[src/rtl/sound_seq.sv]
// Note sequencer: queues {period, duration} pairs in a small FIFO and plays them one at a time
// by driving a registered tone value for duration * TICK_DIV clock cycles, with an optional gap.
module sound_seq #(
    parameter int unsigned DEPTH    = 8,
    parameter int unsigned TICK_DIV = 25000,
    parameter int unsigned GAP_CYC  = 0
) (
    input  logic        clk,
    input  logic        resetn,
    input  logic        push,
    input  logic [15:0] wr_period,
    input  logic [15:0] wr_dur,
    input  logic        stop,
    output logic [15:0] tone,
    output logic        full,
    output logic        empty,
    output logic        busy,
    output logic        ovf
);

    localparam int unsigned AW = (DEPTH > 1) ? $clog2(DEPTH) : 1;
    localparam int unsigned PW = (TICK_DIV > 1) ? $clog2(TICK_DIV) : 1;
    localparam int unsigned GW = (GAP_CYC > 1) ? $clog2(GAP_CYC) : 1;

    localparam logic [AW:0]   CNT_FULL = (AW + 1)'(DEPTH);
    localparam logic [AW:0]   CNT_ONE  = (AW + 1)'(1);
    localparam logic [PW-1:0] PRE_LAST = PW'(TICK_DIV - 1);
    localparam logic [GW-1:0] GAP_LAST = GW'(GAP_CYC - 1);

    typedef enum logic [1:0] {StIdle, StLoad, StPlay, StGap} state_t;

    state_t        state_q, state_d;
    logic [15:0]   tone_q, tone_d;
    logic [15:0]   dur_q, dur_d;
    logic [PW-1:0] pre_q, pre_d;
    logic [15:0]   tick_q, tick_d;
    logic [GW-1:0] gap_q, gap_d;
    logic          ovf_q;

    logic [31:0]   mem_q [DEPTH];
    logic [AW-1:0] rd_ptr_q, wr_ptr_q;
    logic [AW:0]   cnt_q;

    logic [31:0]   head;
    logic [15:0]   head_period, head_dur;
    logic          fifo_full, fifo_empty;
    logic          do_push, do_pop;

    assign head        = mem_q[rd_ptr_q];
    assign head_period = head[31:16];
    assign head_dur    = head[15:0];
    assign fifo_full   = (cnt_q == CNT_FULL);
    assign fifo_empty  = (cnt_q == '0);

    // Fullness is judged on the registered count, so a same-cycle pop never frees a slot.
    assign do_push = push && !stop && !fifo_full;

    always_comb begin
        state_d = state_q;
        tone_d  = tone_q;
        dur_d   = dur_q;
        pre_d   = pre_q;
        tick_d  = tick_q;
        gap_d   = gap_q;
        do_pop  = 1'b0;

        unique case (state_q)
            StIdle: begin
                tone_d = '0;
                if (!fifo_empty) state_d = StLoad;
            end
            StLoad: begin
                do_pop = 1'b1;
                pre_d  = '0;
                tick_d = '0;
                if (head_dur != '0) begin
                    state_d = StPlay;
                    tone_d  = head_period;
                    dur_d   = head_dur;
                end else begin
                    tone_d  = '0;
                    state_d = (cnt_q > CNT_ONE) ? StLoad : StIdle;
                end
            end
            StPlay: begin
                if (pre_q == PRE_LAST) begin
                    pre_d = '0;
                    if (tick_q == dur_q - 16'd1) begin
                        tone_d = '0;
                        gap_d  = '0;
                        if (GAP_CYC > 0) state_d = StGap;
                        else             state_d = fifo_empty ? StIdle : StLoad;
                    end else begin
                        tick_d = tick_q + 16'd1;
                    end
                end else begin
                    pre_d = pre_q + PW'(1);
                end
            end
            StGap: begin
                if (gap_q == GAP_LAST) state_d = fifo_empty ? StIdle : StLoad;
                else                   gap_d   = gap_q + GW'(1);
            end
            default: state_d = StIdle;
        endcase

        if (stop) begin
            state_d = StIdle;
            tone_d  = '0;
            do_pop  = 1'b0;
        end
    end

    always_ff @(posedge clk) begin
        if (!resetn) begin
            state_q  <= StIdle;
            tone_q   <= '0;
            dur_q    <= '0;
            pre_q    <= '0;
            tick_q   <= '0;
            gap_q    <= '0;
            ovf_q    <= 1'b0;
            rd_ptr_q <= '0;
            wr_ptr_q <= '0;
            cnt_q    <= '0;
        end else begin
            state_q <= state_d;
            tone_q  <= tone_d;
            dur_q   <= dur_d;
            pre_q   <= pre_d;
            tick_q  <= tick_d;
            gap_q   <= gap_d;
            if (stop) begin
                rd_ptr_q <= '0;
                wr_ptr_q <= '0;
                cnt_q    <= '0;
                ovf_q    <= 1'b0;
            end else begin
                if (do_push) wr_ptr_q <= wr_ptr_q + AW'(1);
                if (do_pop)  rd_ptr_q <= rd_ptr_q + AW'(1);
                cnt_q <= cnt_q + (AW + 1)'(do_push) - (AW + 1)'(do_pop);
                if (push && fifo_full) ovf_q <= 1'b1;
            end
        end
    end

    always_ff @(posedge clk) begin
        if (resetn && do_push) mem_q[wr_ptr_q] <= {wr_period, wr_dur};
    end

    assign tone  = tone_q;
    assign full  = fifo_full;
    assign empty = fifo_empty;
    assign busy  = (state_q != StIdle);
    assign ovf   = ovf_q;

endmodule

[config.mk]
export PLATFORM = asap7
export DESIGN_NAME = sound_seq
export DESIGN_NICKNAME = d
export VERILOG_FILES = /design/src/rtl/sound_seq.sv
export SDC_FILE = /design/constraint.sdc
export NUM_CORES = 1
export LEC_CHECK = 0
export BUFFER_PORTS_ARGS = -buffer_cell BUFx2_ASAP7_75t_R
export CAP_MARGIN = 10
export CORE_UTILIZATION = 45
export CORNER = TC
export CTS_BUF_LIST = BUFx8_ASAP7_75t_R
export DETAILED_ROUTE_END_ITERATION = 12
export GPL_ROUTABILITY_DRIVEN = 1
export GPL_TIMING_DRIVEN = 0
export PLACE_DENSITY = 0.67
export SYNTH_ARGS = -nofsm -noshare
export SYNTH_HDL_FRONTEND = slang
export SYNTH_SLANG_ARGS = --single-unit
export TNS_END_PERCENT = 20
[constraint.sdc]
# times in ps, capacitances in fF
create_clock -name clk -period 570 [get_ports clk]
set_input_delay 28.5 -clock clk [delete_from_list [all_inputs] [get_ports clk]]
set_output_delay 28.5 -clock clk [all_outputs]
set_load 1 [all_outputs]
# Word level (Yosys, flattened, before mapping)
# Memory sizes are Yosys's and may differ from the RTL's. A register that Yosys moved wholly into a read port is not among the register bits.
# Cells that the tools add are included.
dict set report classes {
  n_reduce_logical 19
  bitwise_logic 1
  addsub 8
  n_lt_le_gt_ge 1
  muxes 27
  n_eq_ne 11
}
# op n
set op_table {}
lappend op_table {{2-to-1 mux 16 bit} 5}
lappend op_table {{one-hot mux 16 bit (3 select lines)} 1}
lappend op_table {{one-hot mux 16 bit (2 select lines)} 1}
lappend op_table {{one-hot mux 15 bit (2 select lines)} 1}
lappend op_table {{adder 16 x 1 -> 16 bit, second input constant} 1}
lappend op_table {{equality test 16 bit} 1}
lappend op_table {{nonzero test 16 bit} 1}
lappend op_table {{subtractor 16 x 1 -> 16 bit, second input constant} 1}
lappend op_table {{adder 15 x 1 -> 15 bit, second input constant} 1}
lappend op_table {{equality test 15 bit, second input constant} 1}
lappend op_table {{2-to-1 mux 15 bit} 1}
lappend op_table {{2-to-1 mux 2 bit} 5}
lappend op_table {{!= test 2 bit, second input constant} 5}
lappend op_table {{2-to-1 mux 1 bit} 9}
lappend op_table {{AND reduction 3 bit} 3}
lappend op_table {{one-hot mux 2 bit (4 select lines)} 1}
lappend op_table {{adder 3 x 1 -> 3 bit, second input constant} 2}
lappend op_table {{2-to-1 mux 3 bit} 2}
lappend op_table {{nonzero test 2 bit} 3}
lappend op_table {{adder 4 x 1 -> 4 bit} 1}
lappend op_table {{equality test 2 bit, second input constant} 2}
lappend op_table {{equality test 4 bit, second input constant} 1}
lappend op_table {{> comparator 4 x 1 -> 1 bit, second input constant} 1}
lappend op_table {{logical AND 1 bit} 4}
lappend op_table {{other kinds (12)} 13}
dict set report word_totals {
  inputBits 36
  out_inout_bits 20
  ram_bits 256
  mem_count 1
  ff_bits 77
  wordCells 78
}
# name words word_bits rd rd_clocked_by_memory_dff write_ports line
set mem_list {}
lappend mem_list {mem_q 8 32 1 1 1 40} ;# logic [31:0] mem_q [DEPTH];

# Depth between registers and ports, before layout
# Gate-level depths: netlist of the first run.
dict set report depth {
  depth_word 6
  depth_mapped 12
  mapped_depth_nobuf 9
}

# Worst setup path before layout of the first run
# No wires, ideal clock.
dict set report synth_timing {
  path_type {register to register}
  startpoint {register dur_q[1]}
  endpoint {register tick_q[2]}
  n_path_buf 3
  arrival_ps 400.6
  path_slack_ps 151.5
  path_stages_with_launch 12
  required_ps 552.1
  cell_sequence {DFFHQNx1 AND4x2 AND4x1 XNOR2x2 OR5x1 OR5x1 BUFx3 AO21x1 BUFx6f BUFx12f AOI21x1 OA21x2}
}
dict set report synth_between {
  elab_chain_len 4
}
# item line
set synth_rtl {}
lappend synth_rtl {{from (decl)} 34} ;# logic [15:0] dur_q, dur_d;
lappend synth_rtl {{from (signal assigned)} 129} ;# dur_q <= dur_d;
lappend synth_rtl {{subtractor 16 x 1 -> 16 bit} 88} ;# if (tick_q == dur_q - 16'd1) begin
lappend synth_rtl {{equality test 16 bit} 88}
lappend synth_rtl {{!= test 2 bit (no source line)} --}
lappend synth_rtl {{AND reduction 3 bit (no source line)} --}
lappend synth_rtl {{to (signal assigned)} 131} ;# tick_q <= tick_d;
lappend synth_rtl {{to (decl)} 36} ;# logic [15:0] tick_q, tick_d;
# No other way between the ends.
# A chain may end at the register's enable or synchronous reset.

# Worst setup path in the final report of the first run
# Same ends and word-level chain as after synthesis.

==> results_dict.tcl, run 1 <==
set metrics [dict create \
    status "completed" \
    power.switching_uw 366 \
    wire_per_inst_um 2.48 \
    nets 2044 \
    synth_area_um2 231 \
    combPwrFrac 0.120 \
    max_cap_viol_count 0 \
    crit_path_max_fanout 10 \
    placeableCoreArea_um2 506 \
    num_vias 16924 \
    worst-setup-path-type "reg2reg" \
    gp_congestion 0.569 \
    rsz0062_at_grt "false" \
    cts_sinks 336 \
    ys_top_cells_by_area "DFFHQNx1 42%, NOR2x1 11%, AO21x1 10%" \
    wl_m3_um 2600 \
    worst_pin_slew_ps 76.3 \
    cts_max_path_buffers 3 \
    final_cells 2201 \
    hold_viol_final 0 \
    post-route-drc-count 0 \
    synthArstFlopShare 0 \
    synthTopCellsByCount "336 x DFFHQNx1, 295 x NOR2x1, 276 x AO21x1, 170 x INVx1, 165 x NAND2x1" \
    clkPwrFrac 0.367 \
    n_fill_cell 2645 \
    dp_hpwl_um 3820 \
    finalSetupViolCount 0 \
    synth.most_common_cell "DFFHQNx1" \
    drive_gt1_frac 0.273 \
    ys_seq_area_frac 0.425 \
    ios 56 \
    vdd_drop_max_mv 2.07 \
    power_density_nw_per_um2 6070 \
    die_area_um2 607 \
    antenna_left 0 \
    start_util 0.456 \
    yosys_most_used_dff "DFFHQNx1" \
    synth_top_area_share 0.425 \
    fin_ws_ps 128 \
    grt_max_degree 13 \
    ys_ff_latch 336 \
    dp_slack_ps 126 \
    std_cell_rows 83 \
    cts_tree "built" \
    grt_pass1_vias 15203 \
    routed_wl_um 5470 \
    drtIter0Drc 407 \
    num_antenna_cells 0 \
    die_h_um 24.6 \
    tns_ps 0 \
    vias_per_cell 7.69 \
    internal_power_uw 1180 \
    m2Wirelength_um 2170 \
    wl_m4_um 580 \
    cts_made_buffers 42 \
    yosys.area.top_type "DFFHQNx1" \
    io_buffers 54 \
    synth.avg_cell_area_um2 0.125 \
    postSynthCellCount 1841 \
    syn2layout_area_growth_pct 10.4 \
    cp.required_ps 644 \
    grt-ovfl-total 0 \
    yosysWarnings 1 \
    cp-end-kind "register" \
    worstPathArrival_ps 516 \
    relSlewSlack 0.762 \
    cts_resized 0 \
    switching_share 0.237 \
    grt_pass1_wl_um 8230 \
    start_kind "register" \
    min_path_type "in2reg" \
    clk-insertion-delay-late_ps 87 \
    h-tree-depth 2 \
    firstDrtPassIters 4 \
    cts_root_buffer "BUFx8" \
    dp_cells 2061 \
    drv_slew 0 \
    fmax_mhz 2260 \
    leakage_uw 0.245 \
    die_w_um 24.6 \
    finalCritPeriodShare 0.776 \
    worst_clock_skew_ps 6.94 \
    clk_pin_slew_ps 15 \
    yosysUniqueCellTypes 39 \
    track_usage 0.107 \
    synthesis.nets 1878 \
    sequentialPowerShare 0.513 \
    layout_min_cycle_time_ps 442 \
]
[metal layers]
metal / vias to the layer above / GRT usage / share of wire
M1: 6528 / - / -
M2: 9319 / 0.259 / 0.40
M3: 955 / 0.214 / 0.48
M4: 122 / 0.0246 / 0.11
M5: 0 / 0.0200 / 0.022
M6: 0 / 0 / 0
M7: - / 0 / 0
[worst paths after layout]
path | start | to | slack [ps] | cells after the start
worst min register to register | tone[11] | tone[11] | 67 | 2
worst max register to register | dur_q[1] | tick_q[2] | 128 | 11
worst min-delay path | push | ovf | 4 | 4
worst max-delay path | dur_q[1] | tick_q[2] | 128 | 11
[state kept, by name, summed over array words and instances, names as in the netlist, named ones only]
register,flops
cnt_q,4
ovf,1
tone,16
mem_q,256
gap_q,1
pre_q,15
dur_q,16
rd_ptr_q,3
wr_ptr_q,3
state_q,2
tick_q,16
[layout make-up]
cell class / instances / area, µm² / share of cell area
buffer: 130 / 10.1 / 0.0397
clock buffer: 51 / 8.92 / 0.0350
clock inverter: 21 / 1.39 / 0.00544
inverter: 172 / 7.60 / 0.0298
multi-input combinational: 1203 / 115 / 0.451
sequential: 336 / 98.0 / 0.385
tap: 166 / 4.84 / 0.0190
timing repair buffer: 122 / 8.89 / 0.0349
[cell usage in the layout (no fill, tap or decap), types with 8 or more instances in the layout]
cell type / count
INVx1: 184
AO32x1: 21
BUFx2: 237
AND2x2: 29
AND4x1: 16
OAI21x1: 16
OA211x2: 119
OR4x1: 24
BUFx3: 8
OA21x2: 48
OR3x1: 61
NOR2x1: 295
XNOR2x2: 17
AO33x2: 12
NAND2x1: 165
BUFx8: 51
AO21x1: 276
AND3x1: 58
DFFHQNx1: 336
[per-stage QoR]
stage | hold WS [ps] | util | cell area (µm²) | total power, µW
after floorplan | 36.7 | - | 231 | 957
after global placement | 65.0 | 0.473 | 239 | 988
after detailed placement | 65.3 | 0.473 | 239 | 990
after CTS | 0.438 | 0.503 | 255 | 1550
after global routing | 0.0204 | 0.503 | 255 | 1580
final | 3.77 | 0.503 | 255 | 1540
[critical path, stage by stage, from the launching register on]
cell	delay (ps)
DFFHQNx1	71
AND4x2	57
AND4x1	36
XNOR2x2	36
OR5x1	44
OR5x1	48
BUFx3	27
AO21x1	26
BUFx6f	23
BUFx12f	23
AOI21x1	12
OA21x2	25
[repair_timing]
item,CTS,global route
setup buffers,0,0
hold buffers,68,0
hold endpoints to repair,265,0
[cell families after synthesis]
kind of cell | after synthesis | share of synthesized area
and+or+nand+nor | 677 | 0.263
AOI/OAI and AO/OA | 503 | 0.219
DFF | 336 | 0.425
buffers and inverters | 302 | 0.0767
xor gates and xnor gates | 22 | 0.0153
adders and majority gates | 1 | 0.000885
[power groups by stage]
stage	Combinational (µW)	Sequential [µW]	Clock [µW]
after global routing	194	794	595
final	185	793	567
after floorplan	146	811	0
after CTS	185	793	572
after detailed placement	176	814	0
after global placement	175	814	0
Note: power is estimated with default switching activity, not from simulation.
==> run 2, diff against run 1 <==
- ABC_AREA: unset -> 1
- clock period: 570 -> 465 ps (I/O delays scaled with it)
==> run 2 against run 1 <==
  * First-iteration DRC count shrank 33%
  * Critical path depth increased by 4
  * Wire length rose by 0.49%
  * Synthesized area is 3.5% higher
  * Worst setup slack got worse by 110 ps
  * Clock skew down 0.16 ps
  * Largest cell class unchanged
==> results_dict.tcl, run 2 <==
set metrics [dict create \
    clk_pin_slew_ps 15 \
    n_fill_cell 2710 \
    synthesis.nets 1923 \
    cts_root_buffer "BUFx8" \
    nets 2090 \
    synth-xor-area-share 0.0115 \
    max_cap_viol_count 0 \
    crit_cells 15 \
    ys_top_cells_by_area "DFFHQNx1 41%, AO21x1 15%, NOR2x1 13%" \
    fmax_mhz 2240 \
    start_kind "register" \
    yosysUniqueCellTypes 35 \
    top_register "mem_q" \
    whs_ps 4.84 \
    totalPowerFinal_uw 1990 \
    num_vias 16863 \
    cts_setup_buffers 0 \
    die_h_um 25.0 \
    start_util 0.458 \
    routed_wl_um 5490 \
    synth_compound_area_frac 0.296 \
    fin_ws_ps 18.2 \
    synth_area_um2 239 \
    worst_clock_skew_ps 6.78 \
    power.switching_uw 518 \
    synth_top_area_share 0.411 \
    whs_path_depth 4 \
    switching_share 0.260 \
    status "completed" \
    synth-adder-area-share 0.000855 \
    dp_cells 2109 \
    drv_slew 0 \
    final_cells 2245 \
    grt_pass1_vias 15316 \
    dp_slack_ps 14.9 \
    tns_ps 0 \
    grt_max_degree 12 \
    grt-ovfl-total 0 \
    num_antenna_cells 0 \
    power_density_nw_per_um2 7600 \
    clk-insertion-delay-late_ps 86 \
    slowest_stage "DFFHQNx1" \
    synthTopCellsByCount "398 x AO21x1, 343 x NOR2x1, 336 x DFFHQNx1, 117 x INVx1, 107 x BUFx2" \
    cts_sinks 336 \
    cts_resized 0 \
    layout_min_cycle_time_ps 447 \
    synth.avg_cell_area_um2 0.127 \
    cp.required_ps 534 \
    cts_tree "built" \
    ctsHoldBuffers 69 \
    h-tree-depth 2 \
    worst-r2r-cell-count 15 \
    synth_simple_gate_area_frac 0.219 \
    std_cell_rows 84 \
    finalCritPeriodShare 0.961 \
    layout_common_cells "398 x AO21x1, 343 x NOR2x1, 336 x DFFHQNx1" \
    worst_pin_slew_ps 105 \
    largest_reg_flops 256 \
    mostFrequentLayoutCell "AO21x1" \
    track_usage 0.106 \
    syn2layout_area_growth_pct 9.95 \
    synth.most_common_cell "AO21x1" \
    combPwrFrac 0.167 \
    slowest_delay_ps 61 \
    drive_gt1_frac 0.232 \
    worstPathArrival_ps 516 \
    yosys_most_used_dff "DFFHQNx1" \
    vias_per_cell 7.51 \
    vdd_drop_max_mv 1.93 \
    leakage_uw 0.245 \
    synthArstFlopShare 0 \
    drtIter0Drc 271 \
    wire_per_inst_um 2.45 \
    internal_power_uw 1470 \
    antenna_left 0 \
    worst-setup-path-type "reg2reg" \
    crit_path_max_fanout 10 \
    clkPwrFrac 0.344 \
    crit_family "buffers and inverters" \
    postSynthCellCount 1886 \
    dp_hpwl_um 3830 \
    synth_comb_area_leader "compound AO/OA/AOI/OAI gates" \
    grt_pass1_wl_um 8290 \
    die_area_um2 626 \
    path_cells "BUFx3 -> BUFx4f -> BUFx3 -> AOI21x1 -> OAI21x1 -> NAND2x1 -> NOR2x1 -> NAND2x1 -> NOR2x1 -> AO21x1 -> BUFx3 -> INVx2 -> BUFx4f -> NAND2x1 -> AOI21x1" \
    gp_congestion 0.573 \
    ys_seq_area_frac 0.411 \
    finalSetupViolCount 0 \
    hold_viol_final 0 \
    yosysWarnings 1 \
    cts_max_path_buffers 3 \
    cts_made_buffers 41 \
    post-route-drc-count 0 \
    yosys.area.top_type "DFFHQNx1" \
    firstDrtPassIters 4 \
    die_w_um 25.0 \
    min_path_type "in2reg" \
    ys_ff_latch 336 \
    placeableCoreArea_um2 521 \
    rsz0062_at_grt "false" \
    cp.buffers_inverters 6 \
    ios 56 \
    io_buffers 55 \
    cp-end-kind "register" \
    relSlewSlack 0.671 \
    sequentialPowerShare 0.488 \
]
[run 2: changes by cell type after synthesis, moves of 23 or more]
| cell | previous run | this run |
|---|---|---|
| OAI21x1 | 16 | 87 |
| OA21x2 | 48 | 86 |
| OA211x2 | 119 | 16 |
| AOI21x1 | 6 | 103 |
| OR3x1 | 61 | 4 |
| NAND2x1 | 165 | 106 |
| NOR2x1 | 295 | 343 |
| INVx1 | 170 | 117 |
| AO21x1 | 276 | 398 |
| OR4x1 | 24 | 1 |
[run 2: layout make-up]
class                      instances  area (µm²)  area share
sequential                       336        98.0       0.373
tap                              168        4.90      0.0187
timing repair buffer             124        9.04      0.0345
buffer                           125        9.58      0.0365
clock inverter                    15       0.700     0.00267
inverter                         120        5.29      0.0202
multi-input combinational       1305         126       0.479
clock buffer                      52        9.10      0.0347
[run 2: final timing paths]
check,start,end,slack (ps)
setup / recovery,register,tone[6],18
hold reg to reg,dur_q[14],dur_q[14],53
setup reg to reg,register,tone[6],18
hold / removal,wr_period[2],mem_q[1][18],5
[run 2: cells by family (layout without fill, tap and decap cells)]
| group | after synthesis | count (layout) |
|---|---|---|
| AO/OA/AOI/OAI | 711 | 711 |
| XOR/XNOR | 17 | 17 |
| adder cells (fa/ha/maj) | 1 | 1 |
| buffers and inverters | 245 | 436 |
| flip-flops | 336 | 336 |
| AND/OR/NAND/NOR | 576 | 576 |
[run 2: metrics by stage]
stage,cell area (µm²),utilization
2_1_floorplan,239,-
3_3_place_gp,248,0.476
3_5_place_dp,248,0.476
4_1_cts,262,0.504
5_1_grt,262,0.504
6_report,262,0.504
[run 2: worst min-delay path, cell delays in order]
cell and delay [ps]:
BUFx2 15, BUFx2 17, BUFx2 24, AO21x1 24
[run 2: power groups by stage]
stage | clock network [µW] | logic [µW] | registers, µW
final | 686 | 334 | 974
after global routing | 722 | 352 | 975
after CTS | 691 | 335 | 974
after detailed placement | 0 | 324 | 1000
after global placement | 0 | 321 | 999
after floorplan | 0 | 277 | 996
[run 2: metal layers]
layer  vias to the layer above  share of wire  wire [µm]  GRT usage
M1                        6590              -          -          -
M2                        9269           0.41       2260      0.265
M3                         907           0.46       2540      0.208
M4                          97           0.11        580     0.0225
M5                           0          0.021        116     0.0202
M6                           0              0          0          0
M7                           -              0          0          0
==> run 3, diff against run 2 <==
- CORE_ASPECT_RATIO: unset -> 1.25
==> run 3 against run 2 <==
  * Clock power is 0.7% higher
  * Count of clock-buffer cells in the layout is 1 lower
  * First-iteration DRC count is 8.5% higher
  * Cell area is 0.36% higher
  * Via count is 0.84% higher
  * Final cell count is 1.2% higher
  * Global-route usage is 0.26 points higher
  * Worst hold slack better by 0.051 ps
  * Largest power group unchanged
  * Critical endpoint unchanged
  * Sequential share of layout area is 0.13 points lower
  * Power is 0.31% higher
  * Sequential cell count stayed put
==> results_dict.tcl, run 3 (synthesis gave the netlist of run 2 again) <==
set metrics [dict create \
    clkPwrFrac 0.345 \
    worst-setup-path-type "reg2reg" \
    fin_area_um2 263 \
    grt_pass1_vias 15884 \
    nets 2090 \
    routed_wl_um 5680 \
    cp-end-kind "register" \
    worstPathArrival_ps 515 \
    fmax_mhz 2240 \
    cts_sinks 336 \
    tns_ps 0 \
    io_buffers 55 \
    syn2layout_area_growth_pct 10.3 \
    layout_common_cells "398 x AO21x1, 343 x NOR2x1, 336 x DFFHQNx1" \
    min_path_type "in2reg" \
    dp_hpwl_um 4010 \
    vias_per_cell 7.48 \
    die_w_um 22.6 \
    firstDrtPassIters 4 \
    grt_pass1_wl_um 8590 \
    whs_ps 4.89 \
    start_kind "register" \
    placeableCoreArea_um2 526 \
    layout_min_cycle_time_ps 447 \
    antenna_left 0 \
    worst_pin_slew_ps 116 \
    drv_slew 0 \
    switching_share 0.264 \
    finalCritPeriodShare 0.961 \
    top_register "mem_q" \
    h-tree-depth 2 \
    post-route-drc-count 0 \
    crit_path_max_fanout 10 \
    cts_tree "built" \
    largest_reg_flops 256 \
    die_h_um 27.7 \
    power_density_nw_per_um2 7590 \
    max_cap_viol_count 0 \
    gp_congestion 0.581 \
    relSlewSlack 0.639 \
    cp.required_ps 534 \
    sequentialPowerShare 0.487 \
    cts_max_path_buffers 3 \
    ios 56 \
    final_cells 2273 \
    clk_pin_slew_ps 16 \
    worst_clock_skew_ps 6.87 \
    cts_made_buffers 40 \
    wire_per_inst_um 2.50 \
    clk-insertion-delay-late_ps 86 \
    finalSetupViolCount 0 \
    std_cell_rows 95 \
    power.switching_uw 529 \
    drtIter0Drc 294 \
    combPwrFrac 0.168 \
    vdd_drop_max_mv 2.38 \
    die_area_um2 627 \
    track_usage 0.109 \
    drive_gt1_frac 0.234 \
    num_antenna_cells 0 \
    status "completed" \
    internal_power_uw 1470 \
    grt_max_degree 12 \
    start_util 0.453 \
    rsz0062_at_grt "false" \
    hold_viol_final 0 \
    num_vias 17005 \
    grt-ovfl-total 0 \
    mostFrequentLayoutCell "AO21x1" \
    dp_slack_ps 16.1 \
    fin_ws_ps 18.4 \
    leakage_uw 0.246 \
    place_area_um2 248 \
    dp_cells 2131 \
    cts_root_buffer "BUFx8" \
]
-- run 3: cell types whose count changed in the layout (fill, tap and decap cells not counted) --
| cell | before | now |
|---|---|---|
| BUFx4f | 2 | 3 |
| BUFx8 | 52 | 51 |
| INVx1 | 131 | 132 |
| INVx2 | 3 | 7 |
| INVx3 | 0 | 1 |
-- run 3: power by group through the flow --
stage	logic, µW	registers [µW]	clock network, µW
after global placement	323	1000	0
after floorplan	277	996	0
after detailed placement	325	1000	0
after CTS	336	974	695
after global routing	352	975	723
final	336	973	691
-- run 3: stage by stage --
step                       util  total power, µW
final                     0.500             2000
after global routing      0.500             2050
after CTS                 0.500             2010
after detailed placement  0.472             1330
after global placement    0.472             1320
after floorplan               -             1270
-- run 3: path summary, 6_finish.rpt --
kind	start	to	slack [ps]	cells after the start
worst max-delay path	register	tone[6]	18	15
worst min-delay path	wr_dur[6]	mem_q[4][6]	5	4
worst max register to register	register	tone[6]	18	15
worst min register to register	dur_q[14]	dur_q[14]	54	1
-- run 3: cell type report --
type	instances	area [µm²]
fill	2766	263
clock buffer	51	8.92
inverter	120	5.29
buffer	125	9.61
tap	190	5.54
clock inverter	21	1.05
timing repair buffer	125	9.13
sequential	336	98.0
multi-input combinational	1305	126
-- run 3: repair_timing --
| item | CTS | global route |
|---|---|---|
| hold buffers | 69 | 0 |
| hold endpoints to repair | 264 | 0 |
| gates resized for setup | 0 | 1 |
| setup buffers | 0 | 1 |
| endpoints found under the setup margin | 0 | 8 |
-- run 3: worst max-delay path, cell delays in order, from the launching register on --
cell,delay (ps)
DFFHQNx1,58
BUFx3,37
BUFx4f,35
BUFx3,39
AOI21x1,19
OAI21x1,12
NAND2x1,28
NOR2x1,18
NAND2x1,18
NOR2x1,17
AO21x1,24
BUFx3,24
INVx2,25
BUFx4f,35
NAND2x1,15
AOI21x1,13
-- run 3: metal layers --
layer | up-vias | routed length [µm] | part of all wire | global-route usage
M1 | 6596 | - | - | -
M2 | 9367 | 2060 | 0.36 | 0.230
M3 | 907 | 3020 | 0.53 | 0.246
M4 | 135 | 440 | 0.077 | 0.0244
M5 | 0 | 156 | 0.027 | 0.0224
M6 | 0 | 0 | 0 | 0
M7 | - | 0 | 0 | 0
